## config.mk

```make
export PLATFORM = ihp-sg13g2
export DESIGN_NAME = fp_max_abs_reduce_flat
export DESIGN_NICKNAME = d
export VERILOG_FILES = /design/src/rtl/fp_max_abs_reduce_pkg.sv /design/src/rtl/fp_max_abs_reduce_if.sv /design/src/rtl/fp_max_abs_reduce_mag_cmp.sv /design/src/rtl/fp_max_abs_reduce.sv /design/src/flat_wrapper.sv
export SDC_FILE = /design/constraint.sdc
export NUM_CORES = 1
export LEC_CHECK = 0
export ABC_AREA = 1
export BUFFER_PORTS_ARGS = -buffer_cell sg13g2_buf_2
export CORE_MARGIN = 35
export CORE_UTILIZATION = 52
export DETAILED_ROUTE_END_ITERATION = 7
export PLACE_DENSITY = 0.86
export SETUP_SLACK_MARGIN = 0.4
export SLEW_MARGIN = 15
export SYNTH_ARGS = -nofsm -noshare
export SYNTH_HDL_FRONTEND = slang
export SYNTH_SLANG_ARGS = --single-unit
```

## constraint.sdc

```tcl
create_clock -name clk -period 1.4 [get_ports clk]
set_input_delay 0.21 -clock clk [delete_from_list [all_inputs] [get_ports clk]]
set_output_delay 0.21 -clock clk [all_outputs]
set_load 0.1 [all_outputs]
```

## src/rtl/fp_max_abs_reduce_pkg.sv

```systemverilog
// Shared float helpers and frame-state encoding for the reduction blocks.
// Latency: n/a (types and pure functions only).
// Backpressure: n/a.
package fp_max_abs_reduce_pkg;

    localparam int DEF_EXP_W = 5;
    localparam int DEF_MAN_W = 10;
    localparam int DEF_IDX_W = 8;
    localparam int FP_MAX_W  = 64;

    typedef enum logic [0:0] {
        ST_EMPTY = 1'b0,
        ST_ACCUM = 1'b1
    } frame_state_e;

    // Operands are zero-extended to FP_MAX_W so one function serves every format.
    function automatic logic fp_is_nan(input logic [FP_MAX_W-1:0] bits,
                                       input int exp_w, input int man_w);
        logic [FP_MAX_W-1:0] man_mask;
        logic [FP_MAX_W-1:0] exp_mask;
        man_mask = (64'd1 << man_w) - 64'd1;
        exp_mask = ((64'd1 << exp_w) - 64'd1) << man_w;
        return ((bits & exp_mask) == exp_mask) && ((bits & man_mask) != '0);
    endfunction

    function automatic logic fp_mag_gt(input logic [FP_MAX_W-1:0] a,
                                       input logic [FP_MAX_W-1:0] b,
                                       input int w);
        logic [FP_MAX_W-1:0] mag_mask;
        mag_mask = (64'd1 << (w - 1)) - 64'd1;
        return (a & mag_mask) > (b & mag_mask);
    endfunction

endpackage

```

## src/rtl/fp_max_abs_reduce_if.sv

```systemverilog
// Element stream in, per-frame max-magnitude result out.
// Latency: n/a (signal bundle).
// Backpressure: valid/ready on both the element and result sides.
interface fp_max_abs_reduce_if
    import fp_max_abs_reduce_pkg::*;
#(
    parameter int EXP_W = DEF_EXP_W,
    parameter int MAN_W = DEF_MAN_W,
    parameter int IDX_W = DEF_IDX_W
);
    localparam int W = 1 + EXP_W + MAN_W;

    logic             in_valid;
    logic             in_ready;
    logic             in_last;
    logic [W-1:0]     a;
    logic             out_valid;
    logic             out_ready;
    logic [W-1:0]     c;
    logic             max_sign;
    logic [IDX_W-1:0] max_idx;
    logic [IDX_W-1:0] count;
    logic             nan_seen;
    logic             cnt_ovf;

    modport master (
        output in_valid, in_last, a, out_ready,
        input  in_ready, out_valid, c, max_sign, max_idx, count, nan_seen, cnt_ovf
    );

    modport slave (
        input  in_valid, in_last, a, out_ready,
        output in_ready, out_valid, c, max_sign, max_idx, count, nan_seen, cnt_ovf
    );

endinterface

```

## src/rtl/fp_max_abs_reduce_mag_cmp.sv

```systemverilog
// Magnitude compare of two floats plus NaN detect on the first operand.
// Latency: combinational.
// Backpressure: none.
module fp_mag_cmp
    import fp_max_abs_reduce_pkg::*;
#(
    parameter int EXP_W = DEF_EXP_W,
    parameter int MAN_W = DEF_MAN_W,
    localparam int W    = 1 + EXP_W + MAN_W
)(
    input  logic [W-1:0] a,
    input  logic [W-1:0] b,
    output logic         a_gt_b,
    output logic         a_nan
);

    assign a_gt_b = fp_mag_gt(FP_MAX_W'(a), FP_MAX_W'(b), W);
    assign a_nan  = fp_is_nan(FP_MAX_W'(a), EXP_W, MAN_W);

endmodule

```

## src/rtl/fp_max_abs_reduce.sv

```systemverilog
// Per-frame reduction to the largest-magnitude non-NaN element, with index/count/NaN/overflow.
// Latency: result registered 1 cycle after the accepted in_last.
// Backpressure: in_ready = !out_valid || out_ready; a stalled result blocks new elements.
module fp_max_abs_reduce
    import fp_max_abs_reduce_pkg::*;
#(
    parameter int EXP_W = DEF_EXP_W,
    parameter int MAN_W = DEF_MAN_W,
    parameter int IDX_W = DEF_IDX_W
)(
    input  logic                clk,
    input  logic                rstn,
    fp_max_abs_reduce_if.slave  bus
);

    localparam int W = 1 + EXP_W + MAN_W;
    localparam logic [0:0]       S_EMPTY = 1'(ST_EMPTY);
    localparam logic [0:0]       S_ACCUM = 1'(ST_ACCUM);
    localparam logic [IDX_W-1:0] CNT_MAX = '1;

    typedef struct packed {
        logic [W-1:0]     max;
        logic [IDX_W-1:0] idx;
        logic [IDX_W-1:0] cnt;
        logic             have;
        logic             nan;
        logic             ovf;
    } run_t;

    logic [0:0]       state;
    run_t             run;
    run_t             run_nxt;
    logic             accept;
    logic             a_gt_max;
    logic             a_nan;
    logic [IDX_W-1:0] cnt_cur;
    logic             have_cur;

    fp_mag_cmp #(
        .EXP_W (EXP_W),
        .MAN_W (MAN_W)
    ) u_mag_cmp (
        .a      (bus.a),
        .b      (run.max),
        .a_gt_b (a_gt_max),
        .a_nan  (a_nan)
    );

    assign bus.in_ready = !bus.out_valid || bus.out_ready;
    assign accept       = bus.in_valid && bus.in_ready;

    // An empty frame never trusts leftover running fields.
    assign cnt_cur  = (state == S_EMPTY) ? '0 : run.cnt;
    assign have_cur = (state == S_ACCUM) && run.have;

    always_comb begin
        run_nxt      = run;
        run_nxt.cnt  = cnt_cur;
        run_nxt.have = have_cur || !a_nan;
        run_nxt.nan  = run.nan || a_nan;
        if (!a_nan && (!have_cur || a_gt_max)) begin
            run_nxt.max = bus.a;
            run_nxt.idx = cnt_cur;
        end
        if (cnt_cur == CNT_MAX) begin
            run_nxt.ovf = 1'b1;
        end else begin
            run_nxt.cnt = cnt_cur + IDX_W'(1);
        end
    end

    always_ff @(posedge clk) begin
        if (!rstn) begin
            state         <= S_EMPTY;
            run           <= '0;
            bus.out_valid <= 1'b0;
            bus.c         <= '0;
            bus.max_sign  <= 1'b0;
            bus.max_idx   <= '0;
            bus.count     <= '0;
            bus.nan_seen  <= 1'b0;
            bus.cnt_ovf   <= 1'b0;
        end else begin
            if (accept && bus.in_last) begin
                bus.out_valid <= 1'b1;
                bus.c         <= {1'b0, run_nxt.max[W-2:0]};
                bus.max_sign  <= run_nxt.max[W-1];
                bus.max_idx   <= run_nxt.idx;
                bus.count     <= run_nxt.cnt;
                bus.nan_seen  <= run_nxt.nan;
                bus.cnt_ovf   <= run_nxt.ovf;
            end else if (bus.out_ready) begin
                bus.out_valid <= 1'b0;
            end

            if (accept) begin
                if (bus.in_last) begin
                    state <= S_EMPTY;
                    run   <= '0;
                end else begin
                    state <= S_ACCUM;
                    run   <= run_nxt;
                end
            end
        end
    end

endmodule

```

## src/flat_wrapper.sv

```systemverilog
// flat-port wrapper written by rule: the top's interface ports become plain ports
module fp_max_abs_reduce_flat import fp_max_abs_reduce_pkg::*;
#(
    parameter int EXP_W = DEF_EXP_W,
    parameter int MAN_W = DEF_MAN_W,
    parameter int IDX_W = DEF_IDX_W
)
  (clk, rstn, bus_in_valid, bus_in_last, bus_a, bus_out_ready, bus_in_ready, bus_out_valid, bus_c, bus_max_sign, bus_max_idx, bus_count, bus_nan_seen, bus_cnt_ovf);
  fp_max_abs_reduce_if #(.EXP_W(EXP_W), .MAN_W(MAN_W), .IDX_W(IDX_W)) bus_i ();
  input  logic clk;
  input  logic rstn;
  input wire logic [$bits(bus_i.in_valid)-1:0] bus_in_valid;
  input wire logic [$bits(bus_i.in_last)-1:0] bus_in_last;
  input wire logic [$bits(bus_i.a)-1:0] bus_a;
  input wire logic [$bits(bus_i.out_ready)-1:0] bus_out_ready;
  output wire logic [$bits(bus_i.in_ready)-1:0] bus_in_ready;
  output wire logic [$bits(bus_i.out_valid)-1:0] bus_out_valid;
  output wire logic [$bits(bus_i.c)-1:0] bus_c;
  output wire logic [$bits(bus_i.max_sign)-1:0] bus_max_sign;
  output wire logic [$bits(bus_i.max_idx)-1:0] bus_max_idx;
  output wire logic [$bits(bus_i.count)-1:0] bus_count;
  output wire logic [$bits(bus_i.nan_seen)-1:0] bus_nan_seen;
  output wire logic [$bits(bus_i.cnt_ovf)-1:0] bus_cnt_ovf;
  assign bus_i.in_valid = bus_in_valid;
  assign bus_i.in_last = bus_in_last;
  assign bus_i.a = bus_a;
  assign bus_i.out_ready = bus_out_ready;
  assign bus_in_ready = bus_i.in_ready;
  assign bus_out_valid = bus_i.out_valid;
  assign bus_c = bus_i.c;
  assign bus_max_sign = bus_i.max_sign;
  assign bus_max_idx = bus_i.max_idx;
  assign bus_count = bus_i.count;
  assign bus_nan_seen = bus_i.nan_seen;
  assign bus_cnt_ovf = bus_i.cnt_ovf;
  fp_max_abs_reduce #(.EXP_W(EXP_W), .MAN_W(MAN_W), .IDX_W(IDX_W)) u_core (.clk(clk), .rstn(rstn), .bus(bus_i));
endmodule
```

# Word-level counts from Yosys, hierarchy flattened
# Cells that the tools add are included.
# totals
word_cells	40
ramBits	0
mem_bits_ro	0
latch_bits	0
memories	0
register_bits	71
# op_classes
n_shift	0
n_mul	0
mux	8
eq_ne	2
n_reduce_logical	14
order_cmp	1
div_mod_pow	0
n_addsub	1
bitwise	0
# ops
cell	count
$reduce_bool A64 Y1	1
$mux W35	1
$mux W24	1
$mux W8	2
$gt A15 B15 Y1	1
$add A8 B1 Y8 const B	1
$eq A8 B8 Y1 const B	1
$eq A5 B5 Y1 const B	1
$logic_and A1 B1 Y1	5
$logic_or A1 B1 Y1	4
$mux W1	4
$logic_not A1 Y1	3
$reduce_bool A2 Y1	1

# Logic depth before layout (Yosys ltp)
# Gate-level depths: netlist of run 1.
# logic_depth
ltp_word	6
ltp_mapped	23

# By module
# Synthesis of run 1 repeated with hierarchy kept, for this count alone.
# unflattened
hier_cells	439
hier_area_um2	6817.3
# by_module_without_submodules
mod	n_inst	area_per_inst_um2	cells_each
fp_max_abs_reduce	1	6108.1	362
fp_mag_cmp	1	709.2	77

# Worst setup path before layout of run 1
# OpenSTA, ideal clock, no wires.
# synth_timing
path_type	register -> register
startpoint	register, netlist name u_core.bus.out_valid
endpoint	register, netlist name u_core.bus.c[10]
arrival_ps	1870
path_stages_with_launch	9
setup_slack_ps	-600
period_less_slack_ps	2000
t_required_ps	1270
setup_ps	130
path_buffers	2
path_cell_list	dfrbpq_1 -> nand2b_1 -> nand2_1 -> buf_1 -> inv_1 -> nand2_1 -> nand2_1 -> buf_1 -> o21ai_1
# synth_via
elab_chain_cells	4
# synth_lines
item	line_no	text
$logic_not A1 Y1	fp_max_abs_reduce.sv:49	assign bus.in_ready = !bus.out_valid || bus.out_ready;
$logic_or A1 B1 Y1	fp_max_abs_reduce.sv:49	
named net bus_in_ready	flat_wrapper.sv:16	output wire logic [$bits(bus_i.in_ready)-1:0] bus_in_ready;
$logic_and A1 B1 Y1	fp_max_abs_reduce.sv:50	assign accept = bus.in_valid && bus.in_ready;
$logic_and A1 B1 Y1	fp_max_abs_reduce.sv:84	if (accept && bus.in_last) begin
# The timed path passes the listed nets, and every way through them passes these cells.
# A chain may end at the register's enable or synchronous reset.

# Worst setup path in the final report of run 1
# layout_timing
startpoint	register u_core.run[20] (netlist bit)
endpoint	register, netlist name u_core.bus.max_idx[1]
# layout_via
elab_chain_cells	4
# layout_lines
item	line_no	text
start: declaration	fp_max_abs_reduce.sv:31	run_t run;
start signal: assignment	fp_max_abs_reduce.sv:102	run <= run_nxt;
$gt A15 B15 Y1	fp_max_abs_reduce_pkg.sv:31	return (a & mag_mask) > (b & mag_mask);
$logic_or A1 B1 Y1	fp_max_abs_reduce.sv:61	if (!a_nan && (!have_cur || a_gt_max)) begin
$logic_and A1 B1 Y1	fp_max_abs_reduce.sv:61	
$mux W24	fp_max_abs_reduce.sv:61	
# No other way between the ends.

==> out/summary.md, run 1 <==
The library cells used most frequently in the layout, excluding fill and tap cells, are 82 x sg13g2_inv_1, 79 x sg13g2_buf_1, 72 x sg13g2_nand3_1, 71 x sg13g2_tiehi, 65 x sg13g2_dfrbpq_1. The layout overhead on the synthesized area was 39.42%; the overall global routing resource usage was 6.715%. STA classifies the critical path endpoint as a flip-flop.

The critical setup path kind was flip-flop to flip-flop. Setup violations remaining at the end of the flow were counted as 48. The routed design uses 7091 um of Metal3 wire. Top-level port count: 58. The post-route fraction of the period consumed by the critical path came out at 114.8%.

Dividing the detail-routed wire length by the instance count gives 24.22 um. Across the VDD grid, the largest voltage drop is 0.006575 V. The detailed router put a total of 9315 um of wire on Metal2. Setup total negative slack on the finished layout was measured at -6.574 ns.

The highest attainable clock frequency was 622.4 MHz; the cell area after technology mapping was 7080 um2. After clock tree synthesis, the clock-pin slew on the worst setup and hold paths is 0.04 ns. 0 antenna diodes ended up in the layout. The number of different library cells used by synthesis comes to 29. For the total of max-cap violations, the log shows 0. The flow ran to the end, but the final reports show violations.

Among all flip-flop cells after synthesis, the most frequent one is sg13g2_dfrbpq_1. After synthesis, flip-flops and latches occupy 49.13% of the total area. The first detailed-routing pass took 5 iterations. The run gives 12800 um as the final HPWL from detailed placement.

Headroom to the max-slew limit came out at 91.00%. Total number of tap cells: 0. The clock latency on the worst-skew pair is 0.33 ns. The worst hold path belongs to the class primary input to flip-flop. After detailed routing, the number of remaining DRC violations is 0.

The clock net in this run drives a total of 71 sinks. The deepest clock path buffer count is 2. The worst-case setup margin in the final layout was -0.2068 ns; the total length of routed Metal4 wires was 1491 um.

The checks that failed: fanout limit, setup timing. The tools report the initial core utilization as 53.53%. The analysis attributes to cell leakage a power of 291.9 nW. Setup repair after global routing could not meet its margin everywhere. The initialized floorplan defines 30 standard-cell rows. For the worst setup path, the data required time is 1.59 ns.

The total number of yosys warnings came out at 1. The net count reported at finish is 747, and the max-fanout violation count is 1. The utilization of the core after routing was 74.62%. Pin slew with the least headroom to its limit: 0.2257 ns. TritonCTS built the clock tree. The number of storage elements in the synthesis netlist is 71, and the total count of hold-check failures in the final report is 0. Power spread over the standard cell area amounts to 496.7 nW/um2.

In this run, post-CTS hold repair placed 0 buffers. The region available for standard cell placement spans 13230 um2. The number of antenna violations at the first check in global routing came out at 0.

The tools report the routability congestion estimate as 0.4984. The post-synthesis average cell area was 14.19 um2. Measured along the y axis, the die boundary spans 186.7 um. The run gives 1.80 ns as the arrival time of the worst setup path. The tools report the final number of max-transition violations as 0. Using the TritonRoute via totals, the vias-per-cell ratio works out to 5.743. The via count of the first global-routing pass is 3996.

The floorplan step defined a die boundary enclosing 34850 um2. The run gives 17 as the maximum number of pins on one net before global-route repair. The tools report the sort of element at the start of the critical path as a flip-flop.

The depth of the CTS H-tree came out at 4. The time the worst path needs with I/O delays and setup works out to 1.607 ns. The tools report the detailed-route via count as 4244.

The residual antenna-violating net count after detailed routing came out at 0. The clock arrives with 0.009451 ns of skew. For this block, the routed nets add up to 17900 um of wire. Global routing finished with a remaining overflow of 0. Post-synthesis cell count: 499. During placement, the flow inserted port buffers numbering 56. Fraction of layout cells with a size suffix above 1: 27.88%. The tools report the cell chosen for the clock root as sg13g2_buf_4.

The top fanout value on the critical path works out to 8. The number of buffers inserted during clock tree synthesis is 17, and the violation count after the first detailed-routing iteration is 306. Leading cell type in the layout, fill and taps excluded: sg13g2_inv_1. Measured along the x axis, the die boundary spans 186.7 um.

The first global-routing pass estimated 26490 um of wire.
worst paths after layout:
kind / start / end / slack (ns) / cells after the start
max: u_core.run[20]$_SDFFE_PN0P_ / u_core.bus.max_idx[1]$_SDFFE_PN0P_ / -0.21 / 22
min: rstn / u_core.bus.nan_seen$_SDFFE_PN0P_ / 0.08 / 3
max reg2reg: u_core.run[20]$_SDFFE_PN0P_ / u_core.bus.max_idx[1]$_SDFFE_PN0P_ / -0.21 / 22
min reg2reg: u_core.bus.c[8]$_SDFFE_PN0P_ / u_core.bus.c[8]$_SDFFE_PN0P_ / 0.30 / 2
registers in the layout, summed over array words and instances, names as in the netlist:
name	cells
u_core.bus.out_valid	1
u_core.bus.max_idx	8
u_core.bus.nan_seen	1
u_core.bus.cnt_ovf	1
u_core.run	35
u_core.bus.max_sign	1
u_core.bus.c	15
u_core.state	1
u_core.bus.count	8
cells in the mapped netlist (2+ instances only):
| library cell | n | area share [%] |
|---|---|---|
| sg13g2_a21oi_1 | 38 | 4.9 |
| sg13g2_a22oi_1 | 9 | 1.4 |
| sg13g2_and2_1 | 3 | 0.38 |
| sg13g2_and3_1 | 2 | 0.36 |
| sg13g2_buf_1 | 13 | 1.3 |
| sg13g2_buf_2 | 3 | 0.38 |
| sg13g2_buf_4 | 2 | 0.41 |
| sg13g2_buf_8 | 3 | 1.0 |
| sg13g2_dfrbpq_1 | 71 | 49 |
| sg13g2_dlygate4sd2_1 | 4 | 0.82 |
| sg13g2_inv_1 | 77 | 5.9 |
| sg13g2_inv_2 | 5 | 0.51 |
| sg13g2_inv_4 | 3 | 0.46 |
| sg13g2_nand2_1 | 79 | 8.1 |
| sg13g2_nand2_2 | 35 | 5.4 |
| sg13g2_nand2b_1 | 4 | 0.51 |
| sg13g2_nand3_1 | 72 | 9.2 |
| sg13g2_nand4_1 | 2 | 0.31 |
| sg13g2_nor2_1 | 15 | 1.5 |
| sg13g2_nor2_2 | 5 | 0.77 |
| sg13g2_nor3_1 | 2 | 0.26 |
| sg13g2_nor4_1 | 5 | 0.77 |
| sg13g2_o21ai_1 | 41 | 5.3 |
per-layer routing:
metal   up-vias  track usage [%]  part of all wire (%)
Metal2     1910            17.79                    52
Metal1     2062                -                     -
Metal4        0           0.1151                   8.3
Metal5        -                0                     0
Metal3      272            9.830                    40
stage by stage:
step / std cells / power [mW] / worst slack, ns / hold slack, ns / cell area, um2
final: 739 / 4.902 / -0.2068 / 0.08180 / 9870
after global routing: 739 / 5.048 / -0.3050 / 0.05981 / 9870
after CTS: 727 / 4.874 / -0.1737 / 0.05334 / 9475
after detailed placement: 677 / 3.318 / -0.2620 / 0.2883 / 8519
after global placement: 677 / 3.303 / -0.1762 / 0.2823 / 8519
after floorplan: 569 / 3.188 / -0.2213 / 0.2732 / 7699
critical path, cell delays in order (launching register included):
cell             delay, ns
sg13g2_dfrbpq_2       0.20
sg13g2_nor2_2         0.05
sg13g2_nor2_2         0.07
sg13g2_nand2_2        0.06
sg13g2_nand2_2        0.04
sg13g2_nand2_2        0.05
sg13g2_nand2_2        0.03
sg13g2_nand2_2        0.05
sg13g2_nand2_2        0.04
sg13g2_nand2_2        0.05
sg13g2_nand2_2        0.03
sg13g2_nand2_2        0.04
sg13g2_nand2_2        0.04
sg13g2_nand2_2        0.05
sg13g2_nand2_2        0.03
sg13g2_nand2_2        0.04
sg13g2_nand2_2        0.04
sg13g2_nand2_2        0.09
sg13g2_buf_1          0.09
sg13g2_buf_4          0.09
sg13g2_nand3_1        0.08
sg13g2_nand3_1        0.13
sg13g2_o21ai_1        0.08
report_power, final:
group,switching [mW],internal [mW]
Clock,0.609,0.927
Sequential,0.0251,2.82
Combinational,0.354,0.168
Total,0.988,3.91
final cells by class:
type / instances / area (um2)
Sequential cell: 71 / 3489
Fill cell: 537 / 3357
Multi-Input combinational cell: 316 / 3003
Timing Repair Buffer: 163 / 1858
Tie cell: 72 / 522.5
Inverter: 85 / 513.5
Clock buffer: 23 / 435.5
Clock inverter: 9 / 48.99
cell families after synthesis:
logic type / synth area share [%]
AOI/OAI and AO/OA: 12.09
buffers and inverters: 10.84
DFF: 49.13
other: 0.2050
and+or+nand+nor: 27.73
repair_timing:
item / CTS / global route
endpoints found under the setup margin: 73 / 98
resized for setup: 55 / 58
pin swaps: 15 / 22
cloned: 0 / 0
setup buffers: 18 / 12
Note: power is estimated with default switching activity, not from simulation.
==> run 2, diff against run 1 <==
Settings changed: CELL_PAD_IN_SITES_DETAIL_PLACEMENT set to 1, CELL_PAD_IN_SITES_GLOBAL_PLACEMENT set to 1, CORE_UTILIZATION 52 to 41, PLACE_DENSITY 0.86 to 0.87.
==> out/summary.md, run 2 (synthesized netlist as in run 1, its figures left out) <==
Arrival time of the worst setup path: 1.93 ns (+0.13 ns). The tools report the sort of element at the start of the critical path as a flip-flop. Top-level port count: 58 (unchanged). The tools report the sum of routed wire segments on Metal2 as 13370 um (+43%).

The net count reported at finish came out at 781 (+4.6%). Total length of routed Metal4 wires: 1462 um (-1.9%). The total power was 4.930 mW (+0.57%). The cell depth of the worst flop-to-flop path is 22 (unchanged).

The number of buffers inserted during clock tree synthesis was 17 (unchanged); the overall die area was 40560 um2 (+16%). Uppermost layer routed: Metal4. Counting flops per register, the top entry is u_core.run. The clock latency on the worst-skew pair is 0.34 ns (about the same). The final setup TNS came out at -13.18 ns (-6.602 ns). The violation count after the first detailed-routing iteration is 311 (+1.6%).

The post-route DRC violation count is 0 (unchanged). The run gives 0 (unchanged) as the global-route congestion overflow total. Worst min-delay path class: primary input to flip-flop. The total of max-cap violations came out at 0 (unchanged). For the count of standard-cell rows, the log shows 34 (+13%).

TritonCTS built the clock tree. Relative max-transition margin: 90.94% (about the same). The run gives 1 (unchanged) as the max-fanout violation count.

The depth of the worst hold-timing path is 3 (unchanged), and the required time of the worst setup path is 1.60 ns (about the same). Setup repair after global routing could not meet its margin everywhere. Startpoint of the most critical hold path: rstn. The number of optimization iterations in the first detailed-route pass is 5 (unchanged). The worst hold path endpoint was u_core.bus.nan_seen$_SDFFE_PN0P_. The flip-flop count of the largest register, all copies and words added came out at 35 (unchanged). For the deepest clock path buffer count, the log shows 2 (unchanged).

By startpoint and endpoint, the worst setup path is classified as flip-flop to flip-flop. The residual antenna-violating net count after detailed routing is 0 (unchanged). The number of antenna violations at the first check in global routing was 0 (unchanged); the largest clock skew in the final design was 0.01090 ns (+0.001453 ns). The run gives 4 (unchanged) as the depth of the CTS H-tree. The via count of the first global-routing pass was 4390 (+9.9%).

The count of cell instances traversed by the critical path was 22 (unchanged). The tools report the final number of setup-violating endpoints as 49 (+2.1%). The kind of cell with the highest combined delay along the critical path is simple AND/OR/NAND/NOR gates. For the worst-case vdd ir drop, the log shows 0.01160 V (+76%). The worst setup path is captured at a flip-flop.

The first-pass GRT wire length is 31990 um (+21%). For the final number of max-transition violations, the log shows 0 (unchanged). Floorplan core area: 16840 um2 (+27%). The signal on the critical path passes through nor2_2, nor2_2, nand2_2, nand2_2, nand2_2, nand2_2, nand2_2, nand2_2, nand2_2, nand2_2, nand2_2, nand2_2, nand2_2, nand2_2, nand2_2, nand2_2, nand2_2, buf_2, buf_8, nand3_1, nand3_1, a21oi_1. The sum of Metal3 wire segment lengths after detailed routing is 8186 um (+15%), and the buffering stage count on the worst path with inverters included is 2 (unchanged).

Highest cell delay on the worst timing path: 0.21 ns (about the same). The post-CTS clock slew at the launch and capture registers of the worst setup and hold paths came out at 0.04 ns (about the same). Post-placement cell count: 691 (+2.1%). The largest registers in the layout are u_core.run: 35 flops, u_core.bus.c: 15 flops.

The fraction of layout cells with a size suffix above 1 was 29.60% (+1.7 points). The run finished, with violations left. The count of clock tree sinks was 71 (unchanged). The cell repeated most along the worst path is sg13g2_nand2_2. The time the worst path needs with I/O delays and setup was 1.729 ns (+0.1218 ns). The post-route fraction of the period consumed by the critical path is 123.5% (+8.7 points), and the non-filler instance count after layout is 767 (+3.8%).

The run gives 4401 (+3.7%) as the detailed-route via count. The wire length per cell after detailed routing works out to 30.01 um (+24%). The run gives 42.04% (-11 points) as the initial core utilization. The root buffer cell chosen for the clock tree is sg13g2_buf_4. The overall global routing resource usage came out at 7.085% (+0.37 points). The critical path's slowest cell is sg13g2_dfrbpq_2. The die height is 201.4 um (+7.9%), and the number of antenna repair diodes is 0 (unchanged). The worst register-to-register path begins at u_core.run[20]$_SDFFE_PN0P_.

The area growth from synthesis to layout is 44.39%. The maximum number of pins on one net before global-route repair was 17 (unchanged); the static leakage was 392.5 nW (+34%). The total number of tap cells is 0 (unchanged).

The number of buffers added to fix hold violations after cts was 0 (unchanged); the floorplan die width was 201.4 um (+7.9%). The power density over the cells is 482.3 nW/um2 (-2.9%). The run gives -0.33 ns (-0.12 ns) as the setup slack of the worst register-to-register path. Worst-case setup margin in the final layout: -0.3286 ns (-0.1218 ns). The total count of hold-check failures in the final report was 0 (unchanged); the highest attainable clock frequency was 578.5 MHz (-7.0%). The via count normalized by instance count is 5.738 (about the same), and the count of port buffers added during placement is 56 (unchanged).

Final HPWL from detailed placement: 14480 um (+13%). The tools report the total detailed-routing wirelength as 23020 um (+29%). The final reports fail on fanout limit, setup timing. In this run the critical register-to-register path is captured at u_core.run[12]$_SDFFE_PN0P_. The routability congestion estimate came out at 0.5024 (+0.80%). In the layout the commonest cells are 101 x sg13g2_buf_1, 84 x sg13g2_inv_1, 72 x sg13g2_nand3_1, 71 x sg13g2_tiehi, 65 x sg13g2_nand2_2. The library cell used most frequently in the layout, excluding fill and tap cells, is sg13g2_buf_1. Pin slew with the least headroom to its limit: 0.2273 ns (+0.001522 ns).

Top fanout value on the critical path: 8 (unchanged).
-- run 2: timing repair --
item | CTS | global route
setup buffers | 30 | 20
pin swaps | 23 | 40
resized for setup | 83 | 60
endpoints found under the setup margin | 74 | 101
-- run 2: final cells by class --
class / count / area (um2)
fillers: 1179 / 6619
flip-flops and latches: 71 / 3493
multi-input cells: 316 / 3075
repair buffers: 197 / 2185
tie cells: 72 / 522.5
inverters: 85 / 506.2
clock buffers: 17 / 391.9
clock inverters: 9 / 48.99
-- run 2: worst max path at each step --
stage / from / end / slack [ns]
detailed placement: bus_a[2] / u_core.bus.c[5]$_SDFFE_PN0P_ / -0.31
global placement: bus_a[2] / u_core.bus.max_idx[4]$_SDFFE_PN0P_ / -0.19
finish: u_core.run[20]$_SDFFE_PN0P_ / u_core.run[12]$_SDFFE_PN0P_ / -0.33
global route: u_core.run[20]$_SDFFE_PN0P_ / u_core.run[12]$_SDFFE_PN0P_ / -0.43
floorplan: u_core.bus.out_valid$_SDFFE_PN0P_ / u_core.run[13]$_SDFFE_PN0P_ / -0.22
CTS: u_core.run[22]$_SDFFE_PN0P_ / u_core.run[12]$_SDFFE_PN0P_ / -0.16
-- run 2: where the power goes --
group	switching (mW)	internal [mW]
clock network	0.630	0.881
registers	0.0274	2.82
logic	0.383	0.190
total	1.04	3.89
-- run 2: worst min-delay path, delay by kind of cell --
kind / cells / cell delay, ns
buffers and inverters: 1 / 0.08
AOI/OAI and AO/OA: 2 / 0.09
-- run 2: routing by layer --
layer | global-route usage, % | vias to the layer above
Metal1 | - | 2127
Metal2 | 20.01 | 2081
Metal3 | 9.290 | 193
Metal4 | 0.2523 | 0
Metal5 | 0 | -
-- run 2: through the flow --
step / hold WS [ns] / worst slack (ns) / cell area [um2] / utilization (%)
after global routing: 0.04547 / -0.4347 / 10220 / 60.70
after CTS: 0.06660 / -0.1648 / 9731 / 57.78
after global placement: 0.2838 / -0.1943 / 8626 / 51.22
after floorplan: 0.2732 / -0.2213 / 7699 / -
final: 0.07496 / -0.3286 / 10220 / 60.70
after detailed placement: 0.2914 / -0.3086 / 8626 / 51.22
==> run 3, diff against run 2 <==
--- a/config.mk
+++ b/config.mk
@@ -10,5 +10,4 @@
 export CELL_PAD_IN_SITES_DETAIL_PLACEMENT = 1
 export CELL_PAD_IN_SITES_GLOBAL_PLACEMENT = 1
-export CORE_MARGIN = 35
 export CORE_UTILIZATION = 41
 export DETAILED_ROUTE_END_ITERATION = 7
==> constraint.sdc (replaced) <==
create_clock -name clk -period 1.4 [get_ports clk]
set_input_delay 0.28 -clock clk [delete_from_list [all_inputs] [get_ports clk]]
set_output_delay 0.28 -clock clk [all_outputs]
set_load 0.1 [all_outputs]
==> out/summary.md, run 3 (synthesized netlist as in run 1, its figures left out) <==
The run finished, with violations left. The checks that failed: fanout limit, setup timing. For the post-placement cell count, the log shows 694 (+0.43%).

The worst setup path is launched from a flip-flop. Total detailed-routing wirelength: 23060 um (+0.17%). The worst hold path belongs to the class primary input to flip-flop. The logs give 0 (unchanged) for the post-route DRC violation count and 71 (unchanged) for the count of clock tree sinks. The via count normalized by instance count is 5.926 (+3.3%), and the number of buffers added to fix hold violations after cts is 0 (unchanged).

The power density over the cells is 475.8 nW/um2 (-1.3%), and the part of the total power dissipated in the clock network is 31.6% (+0.9 points). The initial core utilization came out at 42.04% (unchanged). The internal portion of total power is 3.995 mW (+2.7%), and the total power is 5.112 mW (+3.7%). The count of standard-cell rows was 34 (unchanged). The run gives 17 (unchanged) as the maximum number of pins on one net before global-route repair. In the layout the commonest cells are 99 x sg13g2_buf_1, 79 x sg13g2_inv_1, 72 x sg13g2_nand3_1, 72 x sg13g2_buf_8, 71 x sg13g2_tiehi.

The worst-case setup margin in the final layout is -0.3530 ns (-0.02438 ns). The total length of routed Metal4 wires is 1838 um (+26%). For the post-route cell area, the log shows 10740 um2 (+5.1%).

Setup repair after global routing could not meet its margin everywhere. The pin slew with the least headroom to its limit is 0.2549 ns (+0.02759 ns), and the count of port buffers added during placement is 56 (unchanged). The logs give 13130 um (-1.8%) for the sum of routed wire segments on Metal2 and 437 (+41%) for the violation count after the first detailed-routing iteration. Sequential standard cell area: 3522 um2 (+0.83%). The final setup TNS is -12.92 ns (+0.2522 ns), and the net switching fraction of the power is 21.84% (+0.74 points). The via count of the first global-routing pass came out at 4440 (+1.1%). The time the worst path needs with I/O delays and setup came out at 1.753 ns (+0.02439 ns). Ranked by flip-flop count, first place goes to u_core.run.

The worst-case vdd ir drop was 0.01351 V (+16%). The global-route congestion overflow total is 0 (unchanged), and the top-level port count is 58 (unchanged). The final number of setup-violating endpoints is 48 (-2.0%), and the number of antenna violations at the first check in global routing is 0 (unchanged).

The clock latency on the worst-skew pair is 0.34 ns (about the same). The floorplan die width was 166.4 um (-17%). The required time of the worst setup path came out at 1.61 ns (about the same).

The critical path is of the flip-flop to flip-flop type. The deepest clock path buffer count is 2 (unchanged), and the wire length per cell after detailed routing is 29.83 um (-0.61%). The die height came out at 166.4 um (-17%). The area growth from synthesis to layout is 51.74%. The logs give 12980 um (-10%) for the final HPWL from detailed placement and 773 (+0.78%) for the non-filler instance count after layout.

The run gives 1.97 ns (+0.04 ns) as the arrival time of the worst setup path. The cell chosen for the clock root is sg13g2_buf_4. The tools report the total of max-cap violations as 0 (unchanged). The area of placed instances is 8626 um2 (unchanged). The flip-flop count of the largest register, all copies and words added works out to 35 (unchanged). The overall die area is 27690 um2 (-32%).

The number of buffers inserted during clock tree synthesis is 17 (unchanged), and the final number of max-transition violations is 0 (unchanged). Post-route fraction of the period consumed by the critical path: 125.2% (+1.7 points). The routability congestion estimate came out at 0.4902 (-2.4%). The run gives 12.5% (+0.9 points) as the relative contribution of combinational cells to total power. The run gives 1.116 mW (+7.3%) as the switching power total. For the static leakage, the log shows 375.4 nW (-4.4%).

The overall global routing resource usage came out at 10.05% (+3.0 points). The logs give 0.01073 ns (-0.0001687 ns) for the largest clock skew in the final design and 31420 um (-1.8%) for the first-pass GRT wire length. The post-CTS clock slew at the launch and capture registers of the worst setup and hold paths came out at 0.04 ns (about the same).

TritonCTS built the clock tree. Number of antenna repair diodes: 0 (unchanged). STA classifies the critical path endpoint as a flip-flop. Floorplan core area: 16840 um2 (unchanged). The detailed-route via count was 4581 (+4.1%); the total count of hold-check failures in the final report was 0 (unchanged). The area occupied by multi-input gates was 3068 um2 (-0.24%).

The top fanout value on the critical path came out at 7 (-1). The logs give 0 (unchanged) for the total number of tap cells and 89.84% (-1.1 points) for the relative max-transition margin. The tools report the number of optimization iterations in the first detailed-route pass as 4 (-1). The fraction of layout cells with a size suffix above 1 was 32.86% (+3.3 points); the residual antenna-violating net count after detailed routing was 0 (unchanged). In the final layout, the registers with the most flip-flops are u_core.run: 35 flops, u_core.bus.c: 15 flops. The highest attainable clock frequency is 570.5 MHz (-1.4%). Leaving out fill and tap cells, the most frequent cell in the layout is sg13g2_buf_1.

The logs give 55.9% (-1.8 points) for the share of power burned in registers and 8048 um (-1.7%) for the sum of Metal3 wire segment lengths after detailed routing. The max-fanout violation count was 1 (unchanged). The run gives 781 (unchanged) as the net count reported at finish. The number of inserted filler cells in the final layout was 1150 (-2.5%); the depth of the CTS H-tree was 4 (unchanged).
==> run 3: cell types whose count changed in the layout (fill, tap and decap cells not counted), moves of 5 or more <==
cell,previous run,this run
sg13g2_buf_2,34,39
sg13g2_buf_4,41,5
sg13g2_buf_8,36,72
sg13g2_dfrbpq_1,63,47
sg13g2_dfrbpq_2,8,24
sg13g2_inv_1,84,79
==> run 3: area by class of cell <==
type                            count  share of cell area, %
Sequential cell                    71                  32.78
Clock inverter                      9                 0.4560
Timing Repair Buffer              197                  24.52
Tie cell                           72                  4.864
Multi-Input combinational cell    316                  28.56
Inverter                           85                  4.763
Clock buffer                       23                  4.053
==> run 3: path summary, 6_finish.rpt <==
kind	start	slack [ns]	cells after the start	to
min	rstn	0.15	3	u_core.bus.nan_seen$_SDFFE_PN0P_
min reg2reg	u_core.bus.c[10]$_SDFFE_PN0P_	0.32	2	u_core.bus.c[10]$_SDFFE_PN0P_
max	u_core.run[21]$_SDFFE_PN0P_	-0.35	14	u_core.run[11]$_SDFFE_PN0P_
max reg2reg	u_core.run[21]$_SDFFE_PN0P_	-0.35	14	u_core.run[11]$_SDFFE_PN0P_
==> run 3: stage by stage <==
stage          hold slack [ns]  utilization (%)  setup slack (ns)
3_3_place_gp            0.2826            51.22           -0.2365
2_1_floorplan           0.2732                -           -0.2325
3_5_place_dp            0.2909            51.22           -0.3675
5_1_grt                 0.1209            63.79           -0.4526
4_1_cts                 0.1264            58.21           -0.1569
6_report                0.1473            63.79           -0.3530
==> run 3: power groups by stage <==
| stage | registers [mW] | logic, mW | clock network (mW) |
|---|---|---|---|
| 6_report | 2.86 | 0.640 | 1.62 |
| 5_1_grt | 2.86 | 0.680 | 1.71 |
| 4_1_cts | 2.84 | 0.532 | 1.58 |
| 3_5_place_dp | 2.87 | 0.465 | 0 |
| 3_3_place_gp | 2.86 | 0.450 | 0 |
| 2_1_floorplan | 2.97 | 0.208 | 0 |
==> run 3: repair_timing <==
item	CTS	global route
setup buffers	10	37
gates cloned	0	0
setup endpoints to repair	106	103
gates resized for setup	100	116
pin swaps	14	34
endpoints found under the hold margin	0	0
==> run 3: routing by layer <==
metal	track usage, %	share of wire [%]	vias up
Metal1	-	-	2128
Metal2	28.60	57	2199
Metal3	12.53	35	252
Metal4	1.244	8.0	2
Metal5	0	0.15	-
==> run 3: critical path, cell delays in order, from the launching register on <==
cell and delay, ns:
sg13g2_dfrbpq_2 0.20, sg13g2_buf_4 0.08, sg13g2_buf_1 0.07, sg13g2_inv_1 0.07
sg13g2_o21ai_1 0.09, sg13g2_nor4_1 0.20, sg13g2_nand4_1 0.19, sg13g2_nand2_2 0.08
sg13g2_nand2_2 0.10, sg13g2_nand2_2 0.13, sg13g2_buf_8 0.13, sg13g2_buf_1 0.09
sg13g2_nand2_2 0.06, sg13g2_nand3_1 0.05, sg13g2_a21oi_1 0.07
